`src/rtl/pipeline_ctrl_pkg.sv`:
```
// pipeline_ctrl_pkg: shared pipeline control types and constants
package pipeline_ctrl_pkg;
  typedef enum logic [0:0] {RUN = 1'b0, MEM_WAIT = 1'b1} ctrl_state_e;
  localparam logic [4:0] REG_X0 = 5'd0;
endpackage

```
`src/rtl/pipeline_ctrl_if.sv`:
```
// pipeline_ctrl_if: hazard inputs, data-memory handshake and stage control outputs
interface pipeline_ctrl_if;
  logic [4:0] id_rs1_addr, id_rs2_addr, ex_rd_addr;
  logic       id_rs1_used, id_rs2_used, ex_is_load, ex_redirect;
  logic       mem_req, mem_ack;
  logic       pc_en, if_id_en, id_ex_en, ex_mem_en, mem_wb_en;
  logic       if_id_flush, id_ex_flush, mem_wb_flush, mem_err;
  modport master (
    output id_rs1_addr, id_rs2_addr, ex_rd_addr, id_rs1_used, id_rs2_used,
           ex_is_load, ex_redirect, mem_req, mem_ack,
    input  pc_en, if_id_en, id_ex_en, ex_mem_en, mem_wb_en,
           if_id_flush, id_ex_flush, mem_wb_flush, mem_err
  );
  modport slave (
    input  id_rs1_addr, id_rs2_addr, ex_rd_addr, id_rs1_used, id_rs2_used,
           ex_is_load, ex_redirect, mem_req, mem_ack,
    output pc_en, if_id_en, id_ex_en, ex_mem_en, mem_wb_en,
           if_id_flush, id_ex_flush, mem_wb_flush, mem_err
  );
endinterface

```
`src/rtl/pipeline_ctrl_hazard_detect.sv`:
```
// hazard_detect: combinational load-use comparator between the ID sources and the EX load destination
module hazard_detect
  import pipeline_ctrl_pkg::*;
(
  input  logic [4:0] rs1_addr,
  input  logic [4:0] rs2_addr,
  input  logic       rs1_used,
  input  logic       rs2_used,
  input  logic [4:0] rd_addr,
  input  logic       is_load,
  output logic       load_use
);
  // x0 is hardwired to zero, so a load targeting it never creates a dependency
  always_comb begin
    load_use = is_load && rd_addr != REG_X0 &&
               ((rs1_used && rs1_addr == rd_addr) || (rs2_used && rs2_addr == rd_addr));
  end
endmodule

```
`src/rtl/pipeline_ctrl.sv`:
```
// pipeline_ctrl: stall/flush controller for the 5-stage pipeline; PIPE_CTRL_PERF_EN adds stall_cnt/flush_cnt
module pipeline_ctrl
  import pipeline_ctrl_pkg::*;
#(
  parameter int unsigned MEM_TIMEOUT = 16
) (
  input  logic           clk,
  input  logic           rst_n,
  pipeline_ctrl_if.slave p
`ifdef PIPE_CTRL_PERF_EN
  ,
  output logic [31:0]    stall_cnt,
  output logic [31:0]    flush_cnt
`endif
);
  localparam logic [7:0] TIMEOUT = 8'(MEM_TIMEOUT);
  ctrl_state_e state_q, state_d;
  logic [7:0]  wcnt_q, wcnt_d;
  logic        load_use, timed_out, mem_stall, redirect, lu_stall;

  hazard_detect u_hazard (
    .rs1_addr (p.id_rs1_addr),
    .rs2_addr (p.id_rs2_addr),
    .rs1_used (p.id_rs1_used),
    .rs2_used (p.id_rs2_used),
    .rd_addr  (p.ex_rd_addr),
    .is_load  (p.ex_is_load),
    .load_use (load_use)
  );

  // state and wait counter update on the falling edge, alongside the pipeline registers
  always_ff @(negedge clk or negedge rst_n) begin
    if (!rst_n) begin
      state_q <= RUN;
      wcnt_q  <= '0;
    end else begin
      state_q <= state_d;
      wcnt_q  <= wcnt_d;
    end
  end

  // enter MEM_WAIT on an unacknowledged request; leave on ack or when the wait budget runs out
  always_comb begin
    state_d = state_q;
    wcnt_d  = wcnt_q;
    if (state_q == RUN) begin
      if (p.mem_req && !p.mem_ack) begin
        state_d = MEM_WAIT;
        wcnt_d  = 8'd1;
      end
    end else if (p.mem_ack || timed_out) begin
      state_d = RUN;
      wcnt_d  = '0;
    end else begin
      wcnt_d = wcnt_q + 8'd1;
    end
  end

  // priority: memory stall > redirect > load-use > normal flow; reset freezes and bubbles every stage
  always_comb begin
    timed_out      = state_q == MEM_WAIT && !p.mem_ack && wcnt_q == TIMEOUT;
    mem_stall      = state_q == RUN ? p.mem_req && !p.mem_ack : !p.mem_ack && !timed_out;
    redirect       = !mem_stall && p.ex_redirect;
    lu_stall       = !mem_stall && !p.ex_redirect && load_use;
    p.pc_en        = rst_n && !mem_stall && !lu_stall;
    p.if_id_en     = rst_n && !mem_stall && !lu_stall;
    p.id_ex_en     = rst_n && !mem_stall;
    p.ex_mem_en    = rst_n && !mem_stall;
    p.mem_wb_en    = rst_n;
    p.if_id_flush  = !rst_n || redirect;
    p.id_ex_flush  = !rst_n || redirect || lu_stall;
    p.mem_wb_flush = !rst_n || mem_stall;
    p.mem_err      = rst_n && timed_out;
  end

`ifdef PIPE_CTRL_PERF_EN
  logic [31:0] stall_cnt_q, stall_cnt_d, flush_cnt_q, flush_cnt_d;

  // count frozen-PC cycles and redirect-driven ID/EX bubbles; both wrap naturally
  always_comb begin
    stall_cnt_d = stall_cnt_q + 32'(!p.pc_en);
    flush_cnt_d = flush_cnt_q + 32'(redirect);
  end

  // performance counters sample on the same edge as the pipeline
  always_ff @(negedge clk or negedge rst_n) begin
    if (!rst_n) begin
      stall_cnt_q <= '0;
      flush_cnt_q <= '0;
    end else begin
      stall_cnt_q <= stall_cnt_d;
      flush_cnt_q <= flush_cnt_d;
    end
  end

  assign stall_cnt = stall_cnt_q;
  assign flush_cnt = flush_cnt_q;
`endif
endmodule

```
`src/flat_wrapper.sv`:
```
// flat-port wrapper written by rule: the top's interface ports become plain ports
module pipeline_ctrl_flat import pipeline_ctrl_pkg::*;
#(
  parameter int unsigned MEM_TIMEOUT = 16
)
  (clk, rst_n, p_id_rs1_addr, p_id_rs2_addr, p_ex_rd_addr, p_id_rs1_used, p_id_rs2_used, p_ex_is_load, p_ex_redirect, p_mem_req, p_mem_ack, p_pc_en, p_if_id_en, p_id_ex_en, p_ex_mem_en, p_mem_wb_en, p_if_id_flush, p_id_ex_flush, p_mem_wb_flush, p_mem_err);
  pipeline_ctrl_if p_i ();
  input  logic clk;
  input  logic rst_n;
  input wire logic [$bits(p_i.id_rs1_addr)-1:0] p_id_rs1_addr;
  input wire logic [$bits(p_i.id_rs2_addr)-1:0] p_id_rs2_addr;
  input wire logic [$bits(p_i.ex_rd_addr)-1:0] p_ex_rd_addr;
  input wire logic [$bits(p_i.id_rs1_used)-1:0] p_id_rs1_used;
  input wire logic [$bits(p_i.id_rs2_used)-1:0] p_id_rs2_used;
  input wire logic [$bits(p_i.ex_is_load)-1:0] p_ex_is_load;
  input wire logic [$bits(p_i.ex_redirect)-1:0] p_ex_redirect;
  input wire logic [$bits(p_i.mem_req)-1:0] p_mem_req;
  input wire logic [$bits(p_i.mem_ack)-1:0] p_mem_ack;
  output wire logic [$bits(p_i.pc_en)-1:0] p_pc_en;
  output wire logic [$bits(p_i.if_id_en)-1:0] p_if_id_en;
  output wire logic [$bits(p_i.id_ex_en)-1:0] p_id_ex_en;
  output wire logic [$bits(p_i.ex_mem_en)-1:0] p_ex_mem_en;
  output wire logic [$bits(p_i.mem_wb_en)-1:0] p_mem_wb_en;
  output wire logic [$bits(p_i.if_id_flush)-1:0] p_if_id_flush;
  output wire logic [$bits(p_i.id_ex_flush)-1:0] p_id_ex_flush;
  output wire logic [$bits(p_i.mem_wb_flush)-1:0] p_mem_wb_flush;
  output wire logic [$bits(p_i.mem_err)-1:0] p_mem_err;
  assign p_i.id_rs1_addr = p_id_rs1_addr;
  assign p_i.id_rs2_addr = p_id_rs2_addr;
  assign p_i.ex_rd_addr = p_ex_rd_addr;
  assign p_i.id_rs1_used = p_id_rs1_used;
  assign p_i.id_rs2_used = p_id_rs2_used;
  assign p_i.ex_is_load = p_ex_is_load;
  assign p_i.ex_redirect = p_ex_redirect;
  assign p_i.mem_req = p_mem_req;
  assign p_i.mem_ack = p_mem_ack;
  assign p_pc_en = p_i.pc_en;
  assign p_if_id_en = p_i.if_id_en;
  assign p_id_ex_en = p_i.id_ex_en;
  assign p_ex_mem_en = p_i.ex_mem_en;
  assign p_mem_wb_en = p_i.mem_wb_en;
  assign p_if_id_flush = p_i.if_id_flush;
  assign p_id_ex_flush = p_i.id_ex_flush;
  assign p_mem_wb_flush = p_i.mem_wb_flush;
  assign p_mem_err = p_i.mem_err;
  pipeline_ctrl #(.MEM_TIMEOUT(MEM_TIMEOUT)) u_core (.clk(clk), .rst_n(rst_n), .p(p_i));
endmodule
```
`config.mk`:
```
export PLATFORM = ihp-sg13g2
export DESIGN_NAME = pipeline_ctrl_flat
export DESIGN_NICKNAME = d
export VERILOG_FILES = /design/src/rtl/pipeline_ctrl_pkg.sv /design/src/rtl/pipeline_ctrl_if.sv /design/src/rtl/pipeline_ctrl_hazard_detect.sv /design/src/rtl/pipeline_ctrl.sv /design/src/flat_wrapper.sv
export SDC_FILE = /design/constraint.sdc
export NUM_CORES = 1
export LEC_CHECK = 0
export BUFFER_PORTS_ARGS = -buffer_cell sg13g2_buf_2
export CORE_AREA = 18 18 81 84
export CTS_CLUSTER_DIAMETER = 30
export DETAILED_ROUTE_END_ITERATION = 12
export DIE_AREA = 0 0 99 102
export PLACE_DENSITY = 0.53
export SYNTH_ARGS = -nofsm -noshare
export SYNTH_HDL_FRONTEND = slang
export SYNTH_SLANG_ARGS = --single-unit
```
`constraint.sdc`:
```
create_clock -name clk -period 1.1 [get_ports clk]
set_input_delay 0.22 -clock clk [delete_from_list [all_inputs] [get_ports clk]]
set_output_delay 0.22 -clock clk [all_outputs]
set_load 0.05 [all_outputs]
```
==> Word-level counts from Yosys, hierarchy flattened <==
Index checks and enable logic that the tools add are counted.
{ "classes": {"add_sub_neg": 1, "eq_ne": 3, "mux": 7, "n_reduce_logical": 27} }
{ "ops": {"columns": ["op", "count"], "rows": [
  ["two-way mux 8 bit", 3],
  ["logical AND 1 bit", 14],
  ["== test 5 bit", 2],
  ["adder 8 x 1 -> 8 bit (second input constant)", 1],
  ["== test 8 x 5 -> 1 bit (second input constant)", 1],
  ["zero test 1 bit", 6],
  ["logical OR 1 bit", 5],
  ["nonzero test 5 bit", 1],
  ["two-way mux 1 bit", 4],
  ["nonzero test 2 bit", 1]
]} }
{ "totals": {"register_bits": 9, "input_bits": 23, "elab_cells": 40} }

==> Depth between registers and ports, before layout <==
Gate-level depths: netlist of the first run.
{ "depth": {"word_depth": 11, "ltp_mapped": 6} }

==> Modules after synthesis <==
A second synthesis of the first run with hierarchy kept.
{ "unflattened": {"cells_unflattened": 81, "area_unflattened_um2": 1219.3} }
{ "by_module_without_submodules": {"columns": ["module", "n_inst", "cells_per_inst", "area_each_um2", "seq_area_each_um2"], "rows": [
  ["pipeline_ctrl", 1, 64, 979.8, 440.9],
  ["hazard_detect", 1, 17, 239.5, 0.0]
]} }

==> results of run 1 <==
-- cells by family (layout without fill, tap and decap cells) --
group,after synthesis,after routing,synth area share [%]
DFF,9,9,37.4
and+or+nand+nor,36,36,28.8
xor gates and xnor gates,17,17,21.0
buffers and inverters,11,86,5.86
AOI/OAI and AO/OA,8,8,6.93
-- layout by cell type (no fill, tap or decap), types with 2 or more instances in the layout --
| master | n |
|---|---|
| and2_1 | 2 |
| nor2_2 | 4 |
| nand2_2 | 3 |
| xor2_1 | 14 |
| nand4_1 | 4 |
| buf_16 | 2 |
| buf_1 | 27 |
| nor4_2 | 2 |
| xnor2_1 | 3 |
| nor2_1 | 7 |
| buf_2 | 30 |
| inv_1 | 14 |
| nor4_1 | 2 |
| and2_2 | 2 |
| nor3_1 | 2 |
| o21ai_1 | 4 |
| nand2b_2 | 2 |
| a22oi_1 | 2 |
| nand3_1 | 3 |
| dfrbpq_1 | 8 |
| buf_8 | 10 |
-- worst register-to-register path: stages, from the launching register on --
cell and delay [ps]:
dfrbpq_2 190, buf_1 140, nand4_1 130, a21oi_2 120
nand4_1 130, xor2_1 130, nor2_1 60
-- sequential cells by signal, summed over array words and instances, names as in the netlist --
register        cells
u_core.wcnt_q       8
u_core.state_q      1
-- through the flow --
| stage | worst slack [ps] | instances | hold WS [ps] |
|---|---|---|---|
| after CTS | -818 | 155 | 404 |
| after global routing | -941 | 156 | 419 |
| after global placement | -568 | 135 | 389 |
| after detailed placement | -617 | 135 | 392 |
| after floorplan | -943 | 81 | 304 |
| final | -798 | 156 | 387 |
-- final timing paths --
| kind | end | startpoint | cells after the start | slack (ps) |
|---|---|---|---|---|
| max reg2reg | u_core.wcnt_q[7] | u_core.wcnt_q[0] | 6 | 100 |
| min reg2reg | u_core.wcnt_q[7] | u_core.wcnt_q[7] | 3 | 390 |
| min | u_core.wcnt_q[7] | u_core.wcnt_q[7] | 3 | 390 |
| max in group asynchronous | u_core.wcnt_q[3] | rst_n | 2 | 210 |
| max | p_if_id_en | u_core.wcnt_q[0] | 6 | -800 |
| min in group asynchronous | u_core.wcnt_q[4] | rst_n | 1 | 760 |
-- layer usage --
metal,vias to the layer above,global-route usage (%)
Metal5,-,0
Metal4,0,0
Metal3,12,6.43
Metal2,301,12.0
Metal1,426,-
-- power groups by stage --
stage                     Sequential [uW]  Clock [uW]  Combinational (uW)
after floorplan                       481        38.7                 108
after global placement                475        38.7                 194
after detailed placement              475        38.7                 198
after CTS                             471         200                 235
after global routing                  472         230                 272
final                                 471         202                 252
-- cell type report --
cell class	instances	area, um^2
Fill cell	235	1940
Multi-Input combinational cell	61	713
Sequential cell	9	443
Inverter	6	50.8
Clock inverter	10	54.4
Clock buffer	3	27.2
Timing Repair Buffer	67	782
-- repair_timing --
| item | in CTS | in global routing |
|---|---|---|
| hold endpoints to repair | 0 | 0 |
| pin swaps | 8 | 8 |
| endpoints found under the setup margin | 17 | 16 |
| setup buffers | 10 | 5 |
| gates resized for setup | 21 | 14 |
==> run metrics, run 1 <==
Relative slew margins 93.6%; Global Route Usage Sum 4.46%; Worst VDD drop 4.30 mV; share of post-route cells with drive strength above 1 39.1%; Synth-to-Final Area Change 75.8%; setup total negative slack -7010 ps; Yosys cell types 24; violated checks negative setup slack; Max Clock Skew 7.69 ps; Clk Latency, worst-skew pair 200 ps; Primary FF master, synth dfrbpq_1; crit path cell chain nor4_2 -> nand4_1 -> and2_2 -> nand2b_2 -> nor2_2 -> buf_8; Yosys reg bits 9; Congestion Overflow GR 0; worst path bufs/invs 1; crit-path max cell delay 180 ps; Placed Area 1690 um^2; post-route ant nets 0; status complete, but fails checks; largest net degree at the start of global routing 9; Synth top area share 37.4%; total internal power 680 uW; initial core utilization 29.4%; DR iter-0 viols 33; commonest cells in the netlist xor2_1, nor2_1, dfrbpq_1, inv_1; Yosys top cell by area dfrbpq_1; Psw 244 uW; Yosys Warn Count 1; Sw Share 26.4%; clock root buffer buf_2; hold crit path type flop to flop; Avg Synthesized Cell Area 14.5 um^2; Post-DP HPWL 2490 um; clock-pin slew on the worst setup and hold paths 30 ps; final setup vio count 15; 1st-pass router iterations 4; total power draw 924 uW; Core ar. 4010 um^2; Hold-fix buffers, CTS 0; max-slew violations 0; sequential power share 50.9%; syn nets 104; Metal4 WL 70 um; Worst setup SP type flop; Final Core Density 51.6%; family with the most delay on the worst path simple AND/OR/NAND/NOR gates; # nets final 180; DR vias 739; routability cong. 0.547; Metal2 WL 1720 um; Clock Sinks 9; CP max stage cell dfrbpq_2; max-fanout violation count 0; slew of the pin with the lowest slew margin 160 ps; number of global-route vias before repair 737; Max Used Layer Metal4; CTS Buffer Depth 2; sequential fraction of the synthesis area 37.4%; die area 10100 um^2; n_diodes 0; wirelength, routed 3050 um; via density per instance 4.74; design area 2070 um^2; pwr/cell area 447 nW/um^2; CTS tree done; most frequent cell after synthesis xor2_1; htree depth 1; IO Pins 32; initial antenna violation count 0; ranking of synthesized cells by area dfrbpq_1, xor2_1, nor2_1; Num CTS Buffers 3; Mapped Area 1180 um^2; Critical Setup Path Class flop to primary output; die width 99 um; CP Max Fanout 4; Metal3 wire len 1260 um; clock power share 21.8%; Routed WL per cell 19.5 um; Critical Path AT 1680 ps; Final Hold Fails 0; Synth Instances 81; Comb pwr share 27.3%; final routed DRC violation total 0; row count 17; worst setup margin -798 ps; Critical Path End Type primary output; Lkg Pwr 0.139 uW; input/output buffers 31; Tapcells 0; RSZ-0062 raised after global routing yes; max-cap violations 0; die height 102 um; CP Data Required Time 880 ps; global-route wire length before repair 4780 um
Note: power is estimated with default switching activity, not from simulation.
==> inputs of run 2 (changes only) <==
--- a/config.mk
+++ b/config.mk
@@ -5,12 +5,13 @@
 export SDC_FILE = /design/constraint.sdc
 export NUM_CORES = 1
 export LEC_CHECK = 0
-export BUFFER_PORTS_ARGS = -buffer_cell sg13g2_buf_2
+export BUFFER_PORTS_ARGS = -buffer_cell sg13g2_buf_4
 export CORE_AREA = 18 18 81 84
 export CTS_CLUSTER_DIAMETER = 30
 export DETAILED_ROUTE_END_ITERATION = 12
 export DIE_AREA = 0 0 99 102
-export PLACE_DENSITY = 0.53
+export PLACE_DENSITY = 0.54
 export SYNTH_ARGS = -nofsm -noshare
 export SYNTH_HDL_FRONTEND = slang
+export SYNTH_HIERARCHICAL = 1
 export SYNTH_SLANG_ARGS = --single-unit
==> run metrics, run 2 <==
Synth top area share 36.2% (-1.3 points); RSZ-0062 raised after global routing yes; clock power share 22.0% (+0.2 points); Congestion Overflow GR 0 (unchanged); Lkg Pwr 0.134 uW (-3.6%); largest net degree at the start of global routing 8 (-1); number of global-route vias before repair 822 (+12%); total power draw 972 uW (+5.1%); CTS Buffer Depth 2 (unchanged); commonest cells after routing, fill and taps aside buf_4, buf_1, inv_1; Final Hold Fails 0 (unchanged); htree depth 1 (unchanged); input/output buffers 31 (unchanged); Sw Share 27.8% (+1.4 points); Clk Latency, worst-skew pair 220 ps (+20 ps); pwr/cell area 459 nW/um^2 (+2.8%); Max Clock Skew 25.1 ps (+17.4 ps); Yosys top cell by area dfrbpq_1; pre-CTS setup slack -639 ps (-22.1 ps); Reg2Reg Depth 7 (+1); die width 99 um (unchanged); Relative slew margins 93.9% (+0.29 points); CP Max Fanout 6 (+2); max-cap violations 0 (unchanged); Final Core Density 52.8% (+1.2 points); max-fanout violation count 0 (unchanged); die height 102 um (unchanged); CP Capture Point p_if_id_flush; Placed Area 1880 um^2 (+11%); Worst VDD drop 3.15 mV (-27%); worst path bufs/invs 1 (unchanged); Yosys reg bits 9 (unchanged); Primary FF master, synth dfrbpq_1; Routed WL per cell 21.9 um (+12%); crit-path max cell delay 230 ps (+50 ps); Core ar. 4010 um^2 (unchanged); DR iter-0 viols 81 (+150%); final routed DRC violation total 0 (unchanged); r2r endpoint u_core/wcnt_q[5]; commonest cells in the netlist o21ai_1, dfrbpq_1, xor2_1; initial core utilization 30.4% (+1.0 points); most common cell after layout, fill and taps aside buf_4; RR Startpoint u_core/wcnt_q[6]; wirelength, routed 3310 um (+8.4%); Psw 270 uW (+11%); CTS tree done; Regs by FF count u_core/wcnt_q (8), u_core/state_q (1); initial antenna violation count 0 (unchanged); Mapped Area 1220 um^2 (+3.5%); final setup vio count 16 (+1); most frequent cell after synthesis o21ai_1; sequential fraction of the synthesis area 36.2% (-1.3 points); Placed Instances 134 (-0.74%); sequential power share 49.4% (-1.5 points); Largest register FFs 8 (unchanged); 1st-pass router iterations 4 (unchanged); CP max stage cell or4_1; Clock Sinks 9 (unchanged); post-route ant nets 0 (unchanged); clock-pin slew on the worst setup and hold paths 40 ps (about the same); row count 17 (unchanged); syn nets 104 (unchanged); Finished Layout Cells 151 (-3.2%); DR vias 812 (+9.9%); Num CTS Buffers 3 (unchanged); Worst setup SP type flop; family with the most delay on the worst path simple AND/OR/NAND/NOR gates; n_diodes 0 (unchanged); Layout fillers 241 (+2.6%); hold crit path type flop to flop; Avg Synthesized Cell Area 15.1 um^2 (+3.5%); Critical Path End Type primary output; Critical Path AT 1750 ps (+70 ps); via density per instance 5.38 (+14%); HP Start u_core/wcnt_q[7]; clock root buffer buf_2; Yosys Warn Count 5 (+4); Post-DP HPWL 2470 um (-0.60%); Largest Register u_core/wcnt_q; Comb pwr share 28.6% (+1.3 points); r2r setup slk 10 ps (-90 ps); critical path depth in cells 5 (-1); Tapcells 0 (unchanged); slew of the pin with the lowest slew margin 152 ps (-7.26 ps); total internal power 701 uW (+3.1%); status complete, but fails checks; Synth-to-Final Area Change 73.7%; Hold-fix buffers, CTS 0 (unchanged); Critical Setup Path Class flop to primary output; worst setup margin -865 ps (-67.2 ps); Global Route Usage Sum 4.74% (+0.27 points); design area 2120 um^2 (+2.3%); global-route wire length before repair 5170 um (+8.1%); CP Data Required Time 880 ps (about the same); violated checks negative setup slack; die area 10100 um^2 (unchanged); max-slew violations 0 (unchanged); share of post-route cells with drive strength above 1 40.4% (+1.3 points); Critical Path Start u_core/wcnt_q[6]; Yosys cell types 21 (-13%); crit path cell chain or4_1 -> nor4_2 -> a21oi_2 -> o21ai_1 -> buf_4; # nets final 175 (-2.8%); Synth Instances 81 (unchanged); IO Pins 32 (unchanged); ranking of synthesized cells by area dfrbpq_1, o21ai_1, xor2_1; routability cong. 0.546 (-0.26%)
[run 2: cell count changes after synthesis, moves of 2 or more]
cell,change
nor4_2,+2
and2_1,-3
o21ai_1,+9
nor3_1,-2
a22oi_1,-2
or3_1,+4
nor2_1,-5
a21oi_1,+5
nand4_1,-4
nor4_1,-3
or4_1,+2
xor2_1,-6
[run 2: how the worst min path moves through the flow]
stage,endpoint,slack [ps],depth (start not counted)
3_5_place_dp,u_core/wcnt_q[7],380,3
2_1_floorplan,u_core/wcnt_q[7],290,2
5_1_grt,u_core/wcnt_q[7],420,3
4_1_cts,u_core/wcnt_q[7],390,3
3_3_place_gp,u_core/wcnt_q[7],380,3
6_report,u_core/wcnt_q[7],380,3
[run 2: metal layers]
metal	up-vias	wire length, um	track usage [%]
Metal1	427	-	-
Metal2	356	1770	12.9
Metal3	29	1360	6.65
Metal4	0	178	0
Metal5	-	0	0
[run 2: power by group through the flow]
stage,Combinational (uW),Clock [uW],Sequential (uW)
finish,278,214,480
global route,301,245,481
CTS,267,208,480
detailed placement,237,38.7,484
global placement,235,38.7,484
floorplan,115,38.7,490
[run 2: final cells by class]
cell class | count | area (um^2) | area share (%)
clock inverters | 10 | 54.4 | 2.57
flip-flops and latches | 9 | 443 | 20.9
inverters | 5 | 27.2 | 1.29
clock buffers | 3 | 27.2 | 1.29
repair buffers | 61 | 804 | 38.0
multi-input cells | 63 | 762 | 36.0
[run 2: through the flow]
stage                     hold slack (ps)  setup TNS, ps
after global placement                376          -7560
after floorplan                       291          -6950
after detailed placement              382          -7730
final                                 381          -7650
after global routing                  418          -8440
after CTS                             387          -7460
[run 2: what timing repair did]
action,4_1_cts,5_1_grt
resized for setup,11,6
setup endpoints to repair,16,17
setup buffers,4,2
pin swaps,4,5
[run 2: kinds of logic (layout without fill, tap and decap cells)]
| family | Yosys count | count (layout) | synth area share, % |
|---|---|---|---|
| XOR/XNOR | 12 | 12 | 14.3 |
| AND/OR/NAND/NOR | 30 | 30 | 28.6 |
| flip-flops | 9 | 9 | 36.2 |
| buffers and inverters | 9 | 79 | 4.46 |
| AO/OA/AOI/OAI | 21 | 21 | 16.5 |
[run 2: tightest hold or removal path, cell delays in order, from the launching register on]
cell      delay, ps
dfrbpq_1        180
buf_1            80
o21ai_1          40
a21oi_1          50
==> inputs of run 3 (changes only) <==
--- a/config.mk
+++ b/config.mk
@@ -11,6 +11,7 @@
 export DETAILED_ROUTE_END_ITERATION = 12
 export DIE_AREA = 0 0 99 102
 export PLACE_DENSITY = 0.54
+export SETUP_SLACK_MARGIN = 0.2
 export SYNTH_ARGS = -nofsm -noshare
 export SYNTH_HDL_FRONTEND = slang
 export SYNTH_HIERARCHICAL = 1
==> run metrics, run 3 (synthesized netlist as in run 2, its figures left out) <==
Final Core Density 54.1% (+1.3 points); global-route wire length before repair 5140 um (-0.56%); via density per instance 5.06 (-5.9%); input/output buffers 31 (unchanged); Metal3 wire len 1360 um (+0.37%); Relative slew margins 91.0% (-2.9 points); # nets final 173 (-1.1%); Critical Path End Type primary output; die area 10100 um^2 (unchanged); status complete, but fails checks; final routed DRC violation total 0 (unchanged); Core ar. 4010 um^2 (unchanged); htree depth 1 (unchanged); Num CTS Buffers 3 (unchanged); max-fanout violation count 0 (unchanged); wirelength, routed 3290 um (-0.51%); CP Data Required Time 880 ps (about the same); Hold Path Sink u_core/wcnt_q[7]; Placed Instances 132 (-1.5%); hold path depth 3 (unchanged); slew of the pin with the lowest slew margin 225 ps (+72.6 ps); largest net degree at the start of global routing 8 (unchanged); Reg2Reg Depth 6 (-1); post-route ant nets 0 (unchanged); share of post-route cells with drive strength above 1 40.3% (-0.13 points); Post-DP HPWL 2630 um (+6.3%); Synth-to-Final Area Change 77.8%; Finished Layout Cells 149 (-1.3%); most common cell after layout, fill and taps aside buf_4; Metal4 WL 62 um (-65%); r2r setup slk 70 ps (+60 ps); Largest register FFs 8 (unchanged); Hold-fix buffers, CTS 0 (unchanged); Congestion Overflow GR 0 (unchanged); clock-pin slew on the worst setup and hold paths 30 ps (about the same); Max Clock Skew 5.77 ps (-19.3 ps); initial antenna violation count 0 (unchanged); violated checks negative setup slack; Worst setup SP type flop; routability cong. 0.532 (-2.4%); worst setup margin -859 ps (+6.64 ps); CTS tree done; Routed WL per cell 22.1 um (+0.82%); number of global-route vias before repair 745 (-9.4%); hold crit path type flop to flop; r2r endpoint u_core/wcnt_q[7]; max-cap violations 0 (unchanged); RR Startpoint u_core/wcnt_q[3]; HP Start u_core/wcnt_q[7]; IO Pins 32 (unchanged); 1st-pass router iterations 3 (-1); RSZ-0062 raised after global routing yes; max-slew violations 0 (unchanged); DR vias 754 (-7.1%); Final Hold Fails 0 (unchanged); commonest cells after routing, fill and taps aside buf_4, buf_1, inv_1; Tapcells 0 (unchanged); Global Route Usage Sum 4.77% (+0.031 points); initial core utilization 30.4% (unchanged); pwr/cell area 446 nW/um^2 (-2.8%); n_diodes 0 (unchanged); DR iter-0 viols 26 (-68%); Clk Latency, worst-skew pair 200 ps (-20 ps); Critical Setup Path Class flop to primary output; Lkg Pwr 0.135 uW (+0.97%); clock root buffer buf_2; final setup vio count 17 (+1); Largest Register u_core/wcnt_q; Metal2 WL 1860 um (+5.3%); Clock Sinks 9 (unchanged); die width 99 um (unchanged); Critical Path AT 1740 ps (about the same); CTS Buffer Depth 2 (unchanged); CP Max Fanout 5 (-1); die height 102 um (unchanged); Worst VDD drop 2.20 mV (-30%); Regs by FF count u_core/wcnt_q (8), u_core/state_q (1); row count 17 (unchanged)
run 3: cell count changes in the layout (fill, tap and decap cells not counted), sizes merged:
| cell | previous run | this run |
|---|---|---|
| buf | 64 | 62 |
run 3: area by class of cell:
| type | instances | area (um^2) |
|---|---|---|
| clock buffer | 3 | 27.2 |
| timing repair buffer | 59 | 849 |
| clock inverter | 10 | 54.4 |
| sequential | 9 | 445 |
| multi-input combinational | 63 | 753 |
| inverter | 5 | 39.9 |
| fill | 227 | 1840 |
run 3: power by group:
part	internal, uW	switching (uW)
Clock	82.3	118
Sequential	473	6.87
Combinational	153	134
run 3: worst max-delay path by stage:
stage	startpoint	end	slack [ps]	cells past startpoint
2_1_floorplan	u_core/wcnt_q[5]	p_id_ex_flush	-740	4
3_3_place_gp	u_core/wcnt_q[5]	p_id_ex_flush	-620	5
3_5_place_dp	u_core/wcnt_q[5]	p_id_ex_flush	-620	5
4_1_cts	u_core/wcnt_q[6]	p_if_id_flush	-850	5
5_1_grt	u_core/wcnt_q[6]	p_if_id_flush	-960	5
6_report	u_core/wcnt_q[6]	p_mem_wb_flush	-860	6
run 3: what timing repair did:
item                       CTS  global route
resized for setup           17             6
pin swaps                    5             4
setup endpoints to repair   18            17
setup buffers                3             2
hold endpoints to repair     0             0
run 3: per-stage QoR:
stage	total power [uW]	TNS (ps)	worst slack, ps	hold slack (ps)	instance area (um^2)
final	967	-7950	-859	389	2170
after global routing	1010	-9060	-957	426	2170
after CTS	948	-7960	-846	393	2080
after detailed placement	758	-8190	-624	380	1860
after global placement	752	-7980	-621	377	1860
after floorplan	644	-6940	-741	291	1260
run 3: worst max-delay path: stages (launching register included):
cell and delay [ps]:
dfrbpq_2 180, or4_1 220, nor4_2 140, a21oi_2 150
buf_1 100, nand2b_1 80, buf_4 110
run 3: layer usage:
metal   part of all wire, %  up-vias  GRT usage (%)
Metal1                    -      426              -
Metal2                   57      314           13.1
Metal3                   41       14           6.61
Metal4                  1.9        0              0
Metal5                    0        -              0
